`src/rtl/player_link_rx_pkg.sv`:
```
// Shared constants and frame layout for the inter-board player link (rx and tx ends).
package player_link_rx_pkg;

  localparam int unsigned LINK_CLKS_PER_BIT   = 521;
  localparam int unsigned LINK_TIMEOUT_CYCLES = 6_000_000;
  localparam logic [1:0]  LINK_MARKER         = 2'b10;

  // Receiver FSM encoding, kept as plain constants for the legacy tools downstream
  typedef logic [2:0] link_rx_state_t;
  localparam link_rx_state_t IDLE      = 3'd0;
  localparam link_rx_state_t START     = 3'd1;
  localparam link_rx_state_t DATA      = 3'd2;
  localparam link_rx_state_t STOP      = 3'd3;
  localparam link_rx_state_t WAIT_IDLE = 3'd4;

  // Frame byte: {marker[1:0], payload[3:0], player2_ready, player1_ready}, LSB sent first
  typedef struct packed {
    logic [1:0] marker;
    logic [3:0] payload;
    logic       p2_ready;
    logic       p1_ready;
  } link_frame_t;

  function automatic logic link_marker_ok(input link_frame_t frame);
    return frame.marker == LINK_MARKER;
  endfunction

endpackage

```
`src/rtl/player_link_rx_sync.sv`:
```
// Two-flop synchroniser for the asynchronous link line; resets to the idle-high level.
module player_link_rx_sync (
  input  logic clk60MHz,
  input  logic rst,
  input  logic i_rx,
  output logic o_rx_s
);

  logic r_meta;
  logic r_sync;

  always_ff @(posedge clk60MHz) begin
    if (rst) begin
      r_meta <= 1'b1;
      r_sync <= 1'b1;
    end else begin
      r_meta <= i_rx;
      r_sync <= r_meta;
    end
  end

  assign o_rx_s = r_sync;

endmodule

```
`src/rtl/player_link_rx.sv`:
```
// Receive end of the player link: deserialises 8N1 frames carrying the peer's ready flags
// and payload, and tracks link liveness with a frame timeout.
module player_link_rx
  import player_link_rx_pkg::*;
#(
  parameter int unsigned CLKS_PER_BIT   = LINK_CLKS_PER_BIT,
  parameter int unsigned TIMEOUT_CYCLES = LINK_TIMEOUT_CYCLES
) (
  input  logic       clk60MHz,
  input  logic       rst,
  input  logic       rx,
  output logic       in_player1_ready,
  output logic       in_player2_ready,
  output logic [3:0] rx_data,
  output logic       rx_valid,
  output logic       frame_error,
  output logic       link_up
);

  localparam int unsigned CNT_W = $clog2(CLKS_PER_BIT);
  localparam int unsigned TO_W  = $clog2(TIMEOUT_CYCLES);
  localparam logic [CNT_W-1:0] BIT_LAST  = CNT_W'(CLKS_PER_BIT - 1);
  localparam logic [CNT_W-1:0] HALF_LAST = CNT_W'(CLKS_PER_BIT / 2 - 1);
  localparam logic [TO_W-1:0]  TO_MAX    = TO_W'(TIMEOUT_CYCLES - 1);

  logic             w_rx_s;
  link_rx_state_t   r_state;
  link_rx_state_t   w_state_d;
  logic [CNT_W-1:0] r_clk_cnt;
  logic [CNT_W-1:0] w_clk_cnt_d;
  logic [2:0]       r_bit_idx;
  logic [2:0]       w_bit_idx_d;
  link_frame_t      r_shift;
  link_frame_t      w_shift_d;
  logic             w_commit;
  logic             w_error;
  logic [TO_W-1:0]  r_to_cnt;
  logic [TO_W-1:0]  w_to_inc;
  logic             w_to_expire;

  player_link_rx_sync u_sync (
    .clk60MHz (clk60MHz),
    .rst      (rst),
    .i_rx     (rx),
    .o_rx_s   (w_rx_s)
  );

  always_comb begin
    w_state_d   = r_state;
    w_clk_cnt_d = r_clk_cnt + 1'b1;
    w_bit_idx_d = r_bit_idx;
    w_shift_d   = r_shift;
    w_commit    = 1'b0;
    w_error     = 1'b0;
    case (r_state)
      IDLE: begin
        w_clk_cnt_d = '0;
        if (!w_rx_s) w_state_d = START;
      end
      START: begin
        // A start bit that is high again at mid-bit is a glitch, not a frame
        if (r_clk_cnt == HALF_LAST) begin
          w_clk_cnt_d = '0;
          if (w_rx_s) begin
            w_state_d = IDLE;
          end else begin
            w_state_d   = DATA;
            w_bit_idx_d = '0;
          end
        end
      end
      DATA: begin
        if (r_clk_cnt == BIT_LAST) begin
          w_clk_cnt_d          = '0;
          w_shift_d[r_bit_idx] = w_rx_s;
          if (r_bit_idx == 3'd7) w_state_d = STOP;
          else                   w_bit_idx_d = r_bit_idx + 3'd1;
        end
      end
      STOP: begin
        if (r_clk_cnt == BIT_LAST) begin
          w_clk_cnt_d = '0;
          if (w_rx_s && link_marker_ok(r_shift)) begin
            w_commit  = 1'b1;
            w_state_d = IDLE;
          end else begin
            w_error   = 1'b1;
            w_state_d = WAIT_IDLE;
          end
        end
      end
      WAIT_IDLE: begin
        // Line held low (break) parks here so only one error is ever reported
        w_clk_cnt_d = '0;
        if (w_rx_s) w_state_d = IDLE;
      end
      default: begin
        w_clk_cnt_d = '0;
        w_state_d   = IDLE;
      end
    endcase
  end

  always_ff @(posedge clk60MHz) begin
    if (rst) begin
      r_state   <= IDLE;
      r_clk_cnt <= '0;
      r_bit_idx <= '0;
      r_shift   <= '0;
    end else begin
      r_state   <= w_state_d;
      r_clk_cnt <= w_clk_cnt_d;
      r_bit_idx <= w_bit_idx_d;
      r_shift   <= w_shift_d;
    end
  end

  assign w_to_inc    = (r_to_cnt == TO_MAX) ? r_to_cnt : r_to_cnt + 1'b1;
  assign w_to_expire = (w_to_inc == TO_MAX);

  // A commit coinciding with expiry wins and restarts the timeout
  always_ff @(posedge clk60MHz) begin
    if (rst) begin
      in_player1_ready <= 1'b0;
      in_player2_ready <= 1'b0;
      rx_data          <= '0;
      link_up          <= 1'b0;
      r_to_cnt         <= '0;
    end else if (w_commit) begin
      in_player1_ready <= r_shift.p1_ready;
      in_player2_ready <= r_shift.p2_ready;
      rx_data          <= r_shift.payload;
      link_up          <= 1'b1;
      r_to_cnt         <= '0;
    end else begin
      r_to_cnt <= w_to_inc;
      if (w_to_expire) begin
        link_up          <= 1'b0;
        in_player1_ready <= 1'b0;
        in_player2_ready <= 1'b0;
      end
    end
  end

  always_ff @(posedge clk60MHz) begin
    if (rst) begin
      rx_valid    <= 1'b0;
      frame_error <= 1'b0;
    end else begin
      rx_valid    <= w_commit;
      frame_error <= w_error;
    end
  end

endmodule

```
`config.mk`:
```
export PLATFORM = ihp-sg13g2
export DESIGN_NAME = player_link_rx
export DESIGN_NICKNAME = d
export VERILOG_FILES = /design/src/rtl/player_link_rx_pkg.sv /design/src/rtl/player_link_rx_sync.sv /design/src/rtl/player_link_rx.sv
export SDC_FILE = /design/constraint.sdc
export NUM_CORES = 1
export LEC_CHECK = 0
export BUFFER_PORTS_ARGS = -buffer_cell sg13g2_buf_2
export CAP_MARGIN = 30
export CORE_MARGIN = 24
export CORE_UTILIZATION = 40
export CTS_CLUSTER_DIAMETER = 120
export DETAILED_ROUTE_END_ITERATION = 8
export HOLD_SLACK_MARGIN = 0.1
export PLACE_DENSITY = 0.54
export SLEW_MARGIN = 0
export SYNTH_ARGS = -nofsm -noshare
export SYNTH_HDL_FRONTEND = slang
export SYNTH_SLANG_ARGS = --single-unit
export TNS_END_PERCENT = 20
```
`constraint.sdc`:
```
create_clock -name clk60MHz -period 1.6 [get_ports clk60MHz]
set_input_delay 0.32 -clock clk60MHz [delete_from_list [all_inputs] [get_ports clk60MHz]]
set_output_delay 0.32 -clock clk60MHz [all_outputs]
set_load 0.005 [all_outputs]
```
==> metrics.txt, run 1 <==
sequential share of the synthesized area 0.542; most common cell in the synthesized netlist dfrbpq_1; PwrDens 523 nW/µm²; Diodes inserted 0; final count of pins violating max slew 0; Root Driver buf_4; Clock Skews 0.00377 ns; R2R setup slack 0.16 ns; DRC Markers 0; IO buf count 11; Clock Path Buffers 2; Final min period 1.44 ns; Leakage 411 nW; Die Wd 162 µm; Critical Path Source Type flop; Post-CTS Hold Fix Bufs 0; Post-CTS Setup Bufs 0; sum of negative setup slack 0 ns; synth cell count leaders dfrbpq_1, nor2_1, nand2_1, inv_1, xnor2_1; final setup violation count 0; #FFs+latches synth 58; Die Span Y 162 µm; Crit Path Category flop to flop; drt initial violations 113; fmax 693 MHz; VDD IR max 0.00843 V; pin count of the biggest net entering global routing 17; H-tree level count 4; largest fanout on the critical path 5; outcome finished with violations; hold path start rx; placer congestion estimate 0.488; Avg Vias per Cell 5.31; total gr overflow 0; GRT busiest layer Metal2; Clk Latency, worst-skew pair 0.33 ns; ys flop type dfrbpq_1; Post-Route WL 7320 µm; critical path arrival 1.65 ns; setup ws final 0.157 ns; vias in the first global route 2282; r2r endpoint r_to_cnt[14]; drt wl/cell 18.2 µm; Yosys warning total 1; final hold vios 0; Max Cap Viol 0; layout cell share with drive strength beyond 1 0.0796; pins over their fanout limit 1; synth unique cells 28; RSZ-0062 raised after global routing false; max_slew headroom 0.858; CP required 1.81 ns; Area Overhead vs Synth 18.9%; Rows 29; Tap Count 0; worst r2r src r_to_cnt[1]; die area 26400 µm²; Yosys top cell by area dfrbpq_1; reg2reg path depth 7; failing checks fanout limit; Metal2 Use GR 0.102; CTS clk-pin slew, worst paths 0.03 ns; Hold EP u_sync.r_meta; 1st-pass router iterations 4; Worst-Margin Slew 0.356 ns; Syn Area/Cell 17.2 µm²; Routed Antenna Nets 0; largest cells by area after synthesis dfrbpq_1, nor2_1, xnor2_1; cell area after synthesis 5240 µm²; first-pass GRT wire length 13000 µm; CTS Buf Count 17; Core Footprint 12500 µm²; TritonCTS clock tree done; part of the cycle the worst path needs 0.902; Critical Path Sink Type flop; worst min path class input pin to flop; via count 2134; global-route usage over all layers 0.0427; Post-DP HPWL 5570 µm; initial antenna violation count 0; Yosys top cell area share 0.542; cts repair resizes 0; Setup Slack @ Placement 0.129 ns; Post-Syn Instances 304; hold depth 2; nets@finish 401; GRT Metal4 Usage 0; IO Pins 12; Sink Count 58; Metal3 Track Usage GR 0.0718; starting density of the core 0.418
[cells by family (layout without fill, tap and decap cells)]
group / Yosys count / after routing / synth area share
AND/OR/NAND/NOR: 139 / 139 / 0.237
flip-flops: 58 / 58 / 0.542
AO/OA/AOI/OAI: 37 / 37 / 0.0706
XOR/XNOR: 30 / 30 / 0.0831
buffers and inverters: 30 / 71 / 0.0343
multiplexers: 9 / 9 / 0.0312
other: 1 / 58 / 0.00139
[layer usage]
layer	vias to the layer above	wire (µm)
Metal5	-	0
Metal1	1214	-
Metal2	908	3810
Metal4	0	54
Metal3	12	3460
[final cells by class]
type	count	area [µm²]
Clock buffer	17	392
Clock inverter	6	32.7
Fill cell	762	6290
Inverter	22	120
Multi-Input combinational cell	215	2210
Sequential cell	58	2840
Tie cell	58	421
Timing Repair Buffer	26	209
[worst max-delay path, cell delays in order (launching register included)]
cell      delay (ns)
dfrbpq_1        0.23
nand4_1         0.20
nor4_2          0.24
buf_1           0.16
and4_1          0.21
nand3_1         0.11
xor2_1          0.11
nor2_1          0.05
[how the worst max path moves through the flow]
stage | startpoint | endpoint | slack, ns
global route | r_to_cnt[0] | r_to_cnt[14] | 0.02
global placement | r_clk_cnt[4] | r_state[2] | 0.15
floorplan | r_to_cnt[1] | in_player2_ready | 0.20
detailed placement | r_clk_cnt[4] | r_state[0] | 0.13
CTS | r_clk_cnt[4] | r_state[0] | 0.12
finish | r_to_cnt[1] | r_to_cnt[14] | 0.16
[where the power goes]
part	switching, mW	internal [mW]
Combinational	0.0547	0.0314
Clock	0.415	0.762
Sequential	0.0133	1.98
[through the flow]
| step | hold slack, ns | util | power (mW) | instance area [µm²] | std cells |
|---|---|---|---|---|---|
| 3_3_place_gp | 0.268 | 0.463 | 2.10 | 5800 | 379 |
| 4_1_cts | 0.145 | 0.497 | 3.29 | 6230 | 402 |
| 3_5_place_dp | 0.272 | 0.463 | 2.10 | 5800 | 379 |
| 2_1_floorplan | 0.262 | - | 2.08 | 5650 | 361 |
| 5_1_grt | 0.140 | 0.497 | 3.38 | 6230 | 402 |
| 6_report | 0.157 | 0.497 | 3.26 | 6230 | 402 |
[layout by cell type, fill, tap and decap left out]
cell | Yosys | layout
dfrbpq_1 | 58 | 58
tiehi | 1 | 58
nor2_1 | 40 | 40
inv_1 | 22 | 28
nand2_1 | 26 | 26
xnor2_1 | 17 | 17
nand3_1 | 16 | 16
a21oi_1 | 16 | 16
buf_8 | 0 | 16
buf_1 | 7 | 15
xor2_1 | 13 | 13
o21ai_1 | 11 | 11
buf_2 | 1 | 11
nor2b_1 | 11 | 10
nand4_1 | 9 | 9
mux2_1 | 9 | 9
nor4_1 | 7 | 7
and2_1 | 5 | 5
and4_1 | 5 | 5
nor3_1 | 5 | 5
nand2b_1 | 5 | 5
a22oi_1 | 4 | 4
or2_1 | 4 | 4
a21o_1 | 3 | 3
a221oi_1 | 3 | 3
nor4_2 | 2 | 2
and3_1 | 2 | 2
nor2b_2 | 0 | 1
nand3b_1 | 1 | 1
and4_2 | 1 | 1
buf_4 | 0 | 1
[registers in the layout (all words and copies together) (netlist names)]
| name | count |
|---|---|
| r_to_cnt | 23 |
| in_player1_ready | 1 |
| r_state | 3 |
| link_up | 1 |
| rx_data | 4 |
| r_clk_cnt | 10 |
| u_sync.o_rx_s | 1 |
| r_shift | 8 |
| rx_valid | 1 |
| r_bit_idx | 3 |
| u_sync.r_meta | 1 |
| in_player2_ready | 1 |
| frame_error | 1 |
(Power assumes the default switching activity.)
==> run 2: changes to the inputs <==
--- a/config.mk
+++ b/config.mk
@@ -13,6 +13,7 @@
 export DETAILED_ROUTE_END_ITERATION = 8
 export HOLD_SLACK_MARGIN = 0.1
 export PLACE_DENSITY = 0.54
+export SETUP_SLACK_MARGIN = 0.2
 export SLEW_MARGIN = 0
 export SYNTH_ARGS = -nofsm -noshare
 export SYNTH_HDL_FRONTEND = slang
==> run 2 against run 1 <==
Compared with the run above: design area increased by 2.4%; combinational power increased by 15%; the run still ends with fanout limit unresolved; largest power group unchanged; highest routed layer is now Metal5; count of clock-buffer cells in the layout unchanged; register-to-register slack improved by 0.096 ns; first-iteration DRC count decreased by 13%; wire length increased by 5.9%; clock power about the same; global-route usage about the same.
==> metrics.txt, run 2 (synthesis gave the netlist of run 1 again) <==
outcome finished with violations (unchanged); failing checks fanout limit (unchanged); Tap Count 0 (unchanged); drt wl/cell 18.8 µm (was 18.2 µm); vias in the first global route 2268 (was 2282); TritonCTS clock tree done (unchanged); R2R setup slack 0.25 ns (was 0.16 ns); Clk Latency, worst-skew pair 0.32 ns (was 0.33 ns); final hold vios 0 (unchanged); commonest non-fill, non-tap cell in the layout tiehi; CTS clk-pin slew, worst paths 0.03 ns (about the same); Diodes inserted 0 (unchanged); Max Cap Viol 0 (unchanged); Crit Path Category flop to flop (unchanged); Sink Count 58 (unchanged); worst min path class input pin to flop (unchanged); part of the cycle the worst path needs 0.842 (was 0.902); final count of pins violating max slew 0 (unchanged); Clock Path Buffers 2 (unchanged); fmax 742 MHz (was 693 MHz); RSZ-0062 raised after global routing true (was false); Seq. cell area 2850 µm² (was 2840 µm²); Hold EP u_sync.r_meta (unchanged); DRC Markers 0 (unchanged); Avg Vias per Cell 5.32 (was 5.31); H-tree level count 4 (unchanged); via count 2199 (was 2134); IO Pins 12 (unchanged); Die Span Y 162 µm (unchanged); max_slew headroom 0.862 (was 0.858); layout cell share with drive strength beyond 1 0.121 (was 0.0796); Post-Route WL 7760 µm (was 7320 µm); Final min period 1.35 ns (was 1.44 ns); Core Footprint 12500 µm² (unchanged); max reg flops 23 (unchanged); largest fanout on the critical path 4 (was 5); Routed Antenna Nets 0 (unchanged); largest registers r_to_cnt x23, r_clk_cnt x10, r_shift x8 (unchanged); hold depth 2 (unchanged); pins over their fanout limit 1 (unchanged); 1st-pass router iterations 4 (unchanged); sum of negative setup slack 0 ns (unchanged); Critical Path Sink Type flop (unchanged); Placed Area 5800 µm² (unchanged); design area 6380 µm² (was 6230 µm²); initial antenna violation count 0 (unchanged); CP required 1.81 ns (about the same); Root Driver buf_4 (unchanged); Area Overhead vs Synth 21.7% (was 18.9%); die area 26400 µm² (unchanged); total gr overflow 0 (unchanged); pin count of the biggest net entering global routing 17 (unchanged); Critical Path Source Type flop (unchanged); reg2reg path depth 8 (was 7); starting density of the core 0.418 (unchanged); Post-DP HPWL 5620 µm (was 5570 µm); CTS Buf Count 17 (unchanged); hold path start rx (unchanged); Die Wd 162 µm (unchanged); PwrDens 513 nW/µm² (was 523 nW/µm²); Most flops, register r_to_cnt (unchanged); Post-CTS Hold Fix Bufs 0 (unchanged); Worst-Margin Slew 0.346 ns (was 0.356 ns); global-route usage over all layers 0.0429 (was 0.0427); first-pass GRT wire length 12800 µm (was 13000 µm); IO buf count 11 (unchanged); Leakage 408 nW (was 411 nW); multi-input gate area in the final layout 2260 µm² (was 2210 µm²); drt initial violations 98 (was 113); # fillers 726 (was 762); critical path arrival 1.56 ns (was 1.65 ns); Rows 29 (unchanged); final setup violation count 0 (unchanged); placer congestion estimate 0.489 (was 0.488); VDD IR max 0.00384 V (was 0.00843 V); r2r endpoint r_to_cnt[20] (was r_to_cnt[14]); nets@finish 412 (was 401); Clock Skews 0.00279 ns (was 0.00377 ns); worst r2r src r_to_cnt[2] (was r_to_cnt[1]); most frequent cells in the layout tiehi, dfrbpq_1, nor2_1 (was dfrbpq_1, tiehi, nor2_1)
[run 2: cell count changes in the layout (fill, tap and decap cells not counted), sizes merged]
| cell | delta |
|---|---|
| buf | +11 |
[run 2: stage by stage]
stage / utilization / hold WS, ns / cells / total power, mW / worst slack (ns)
final: 0.509 / 0.160 / 413 / 3.27 / 0.253
after global routing: 0.509 / 0.134 / 413 / 3.39 / 0.145
after CTS: 0.498 / 0.147 / 403 / 3.29 / 0.175
after detailed placement: 0.463 / 0.272 / 379 / 2.10 / 0.108
after global placement: 0.463 / 0.269 / 379 / 2.10 / 0.148
after floorplan: - / 0.262 / 361 / 2.08 / 0.224
[run 2: critical path, cell delays in order (launching register included)]
cell      delay, ns
dfrbpq_2       0.20
nand4_1        0.17
nor4_2         0.24
buf_2          0.15
buf_1          0.08
nand4_1        0.15
nor2_1         0.11
xnor2_1        0.10
nor2_1         0.04
[run 2: worst max-delay path by stage]
| stage | start | end | slack (ns) | depth (start not counted) |
|---|---|---|---|---|
| after floorplan | r_to_cnt[1] | in_player2_ready | 0.22 | 6 |
| after global placement | r_clk_cnt[4] | r_state[2] | 0.15 | 6 |
| after detailed placement | r_clk_cnt[4] | r_state[0] | 0.11 | 6 |
| after CTS | r_to_cnt[17] | link_up | 0.17 | 6 |
| after global routing | r_to_cnt[2] | r_to_cnt[20] | 0.15 | 8 |
| final | r_to_cnt[2] | r_to_cnt[20] | 0.25 | 8 |
[run 2: final cells by class]
cell class,count,area share
clock buffer,17,0.0615
timing repair buffer,37,0.0470
clock inverter,6,0.00512
tie,58,0.0660
sequential,58,0.447
inverter,22,0.0188
multi-input combinational,215,0.355
[run 2: per-layer routing]
layer	part of all wire	routed length, µm	vias to the layer above	global-route usage
Metal5	0.00052	4	-	0
Metal2	0.51	3980	950	0.100
Metal3	0.47	3680	15	0.0742
Metal1	-	-	1231	-
Metal4	0.012	92	3	0
[run 2: report_power, final]
| part | switching, mW | internal, mW | total (mW) |
|---|---|---|---|
| clock | 0.415 | 0.762 | 1.18 |
| combinational | 0.0608 | 0.0381 | 0.0989 |
| sequential | 0.0134 | 1.98 | 1.99 |
| total | 0.489 | 2.78 | 3.27 |
[run 2: timing repair]
item | CTS | global route
endpoints found under the setup margin | 23 | 37
hold endpoints to repair | 0 | 0
pin swaps | 1 | 9
setup buffers | 1 | 10
gates cloned | 0 | 0
resized for setup | 1 | 17
==> run 3: changes to the inputs <==
==> constraint.sdc (replaced) <==
create_clock -name clk60MHz -period 1.3 [get_ports clk60MHz]
set_input_delay 0.26 -clock clk60MHz [delete_from_list [all_inputs] [get_ports clk60MHz]]
set_output_delay 0.26 -clock clk60MHz [all_outputs]
set_load 0.005 [all_outputs]
==> run 3 against run 2 <==
Compared with the run above: critical path type unchanged; critical path depth down 1; worst hold slack worse by 0.017 ns; first-iteration DRC count up 10%; worst setup slack worse by 0.21 ns; register-to-register slack worse by 0.21 ns; global-route usage up 0.38 points; design area up 7.8%; count of clock-buffer cells in the layout up 9; highest routed layer is now Metal4; the run still ends with fanout limit unresolved; combinational power up 37%; sequential cell count unchanged.
==> metrics.txt, run 3 (synthesis gave the netlist of run 1 again) <==
outcome finished with violations (unchanged); failing checks fanout limit (unchanged); PwrDens 604 nW/µm² (was 513 nW/µm²); CP required 1.51 ns (was 1.81 ns); Clock Power Share 0.378 (was 0.360); TritonCTS clock tree done (unchanged); IO Pins 12 (unchanged); global-route usage over all layers 0.0468 (was 0.0429); starting density of the core 0.418 (unchanged); Avg Vias per Cell 5.01 (was 5.32); Worst-Margin Slew 0.303 ns (was 0.346 ns); IO buf count 11 (unchanged); Die Wd 162 µm (unchanged); Core Footprint 12500 µm² (unchanged); Max Cap Viol 0 (unchanged); vias in the first global route 2469 (was 2268); Area Overhead vs Synth 31.2% (was 21.7%); drt wl/cell 18.3 µm (was 18.8 µm); CTS Buf Count 17 (unchanged); DRC Markers 0 (unchanged); Seq pwr share 0.589 (was 0.610); layout cell share with drive strength beyond 1 0.163 (was 0.121); pin count of the biggest net entering global routing 17 (unchanged); Internal 3.51 mW (was 2.78 mW); part of the cycle the worst path needs 0.969 (was 0.842); H-tree level count 4 (unchanged); Sink Count 58 (unchanged); largest fanout on the critical path 5 (was 4); max reg flops 23 (unchanged); critical path arrival 1.47 ns (was 1.56 ns); total gr overflow 0 (unchanged); Rows 29 (unchanged); Root Driver buf_4 (unchanged); Net Sw Power 0.643 mW (was 0.489 mW); Logic pwr share 0.033 (was 0.030); Post-DP HPWL 6050 µm (was 5620 µm); final setup violation count 0 (unchanged); initial antenna violation count 0 (unchanged); Design Power 4.15 mW (was 3.27 mW); placer congestion estimate 0.466 (was 0.489); Critical Path Source Type flop (unchanged); largest registers r_to_cnt x23, r_clk_cnt x10, r_shift x8 (unchanged); Clk Latency, worst-skew pair 0.33 ns (was 0.32 ns); worst min path class input pin to flop (unchanged); Clock Skews 0.00602 ns (was 0.00279 ns); Crit Path Category flop to flop (unchanged); Clock Path Buffers 2 (unchanged); Leakage 381 nW (was 408 nW); die area 26400 µm² (unchanged); RSZ-0062 raised after global routing true (unchanged); drt initial violations 108 (was 98); Setup Slack @ Placement 0.00890 ns (was 0.108 ns); Tap Count 0 (unchanged); 1st-pass router iterations 4 (unchanged); first-pass GRT wire length 14100 µm (was 12800 µm); via count 2309 (was 2199); Critical Path Sink Type flop (unchanged); CTS clk-pin slew, worst paths 0.03 ns (about the same); Post-Route WL 8420 µm (was 7760 µm); final count of pins violating max slew 0 (unchanged); VDD IR max 0.0156 V (was 0.00384 V); Die Span Y 162 µm (unchanged); fmax 793 MHz (was 742 MHz); Final min period 1.26 ns (was 1.35 ns); # fillers 719 (was 726); max_slew headroom 0.879 (was 0.862); Diodes inserted 0 (unchanged); design area 6870 µm² (was 6380 µm²); Routed Antenna Nets 0 (unchanged); nets@finish 451 (was 412); pins over their fanout limit 1 (unchanged); placed cell count 411 (was 379); commonest non-fill, non-tap cell in the layout buf_1 (was tiehi); Placed Area 6100 µm² (was 5800 µm²); setup ws final 0.0397 ns (was 0.253 ns); final hold vios 0 (unchanged); Layout Cells excl Fill 461 (was 413); Most flops, register r_to_cnt (unchanged); most frequent cells in the layout buf_1, tiehi, dfrbpq_1 (was tiehi, dfrbpq_1, nor2_1); Sw Share 0.155 (was 0.149)
-- run 3: cell type report --
| type | count | area [µm²] | share of cell area |
|---|---|---|---|
| flip-flops and latches | 58 | 2850 | 0.415 |
| repair buffers | 76 | 670 | 0.0974 |
| clock inverters | 6 | 32.7 | 0.00475 |
| clock buffers | 26 | 457 | 0.0665 |
| inverters | 22 | 120 | 0.0174 |
| multi-input cells | 215 | 2320 | 0.338 |
| tie cells | 58 | 421 | 0.0612 |
-- run 3: what timing repair did --
item | in CTS | in global routing
endpoints found under the setup margin | 48 | 52
pin swaps | 10 | 29
hold endpoints to repair | 1 | 0
hold buffers | 1 | 0
setup buffers | 7 | 10
gates resized for setup | 7 | 27
-- run 3: layer usage --
metal,track usage,share of wire,wire (µm)
Metal5,0,0,0
Metal3,0.0782,0.45,3810
Metal4,0,0.0097,82
Metal2,0.113,0.54,4530
-- run 3: path summary, 6_finish.rpt --
| kind | startpoint | to | slack [ns] | depth (start not counted) |
|---|---|---|---|---|
| worst max register to register | r_clk_cnt[4] | r_state[0] | 0.04 | 7 |
| worst max-delay path | r_clk_cnt[4] | r_state[0] | 0.04 | 7 |
| worst min-delay path | rst | frame_error | 0.14 | 2 |
| worst min register to register | u_sync.r_meta | u_sync.o_rx_s | 0.28 | 1 |
-- run 3: critical path: stages, from the launching register on --
cell	delay [ns]
dfrbpq_2	0.19
nor4_2	0.15
nor2b_2	0.19
buf_2	0.12
a21oi_2	0.06
a221oi_1	0.18
mux2_1	0.22
nor2_1	0.05
-- run 3: power groups by stage --
stage | Sequential [mW] | Clock, mW | Combinational, mW
finish | 2.45 | 1.57 | 0.135
global route | 2.45 | 1.69 | 0.152
global placement | 2.47 | 0 | 0.125
floorplan | 2.47 | 0 | 0.0861
CTS | 2.45 | 1.61 | 0.127
detailed placement | 2.47 | 0 | 0.125
-- run 3: stage by stage --
step | util | setup TNS, ns | hold WS, ns
global route | 0.549 | -0.347 | 0.138
global placement | 0.487 | 0 | 0.269
finish | 0.549 | 0 | 0.143
floorplan | - | -0.149 | 0.262
detailed placement | 0.487 | 0 | 0.273
CTS | 0.534 | 0 | 0.122
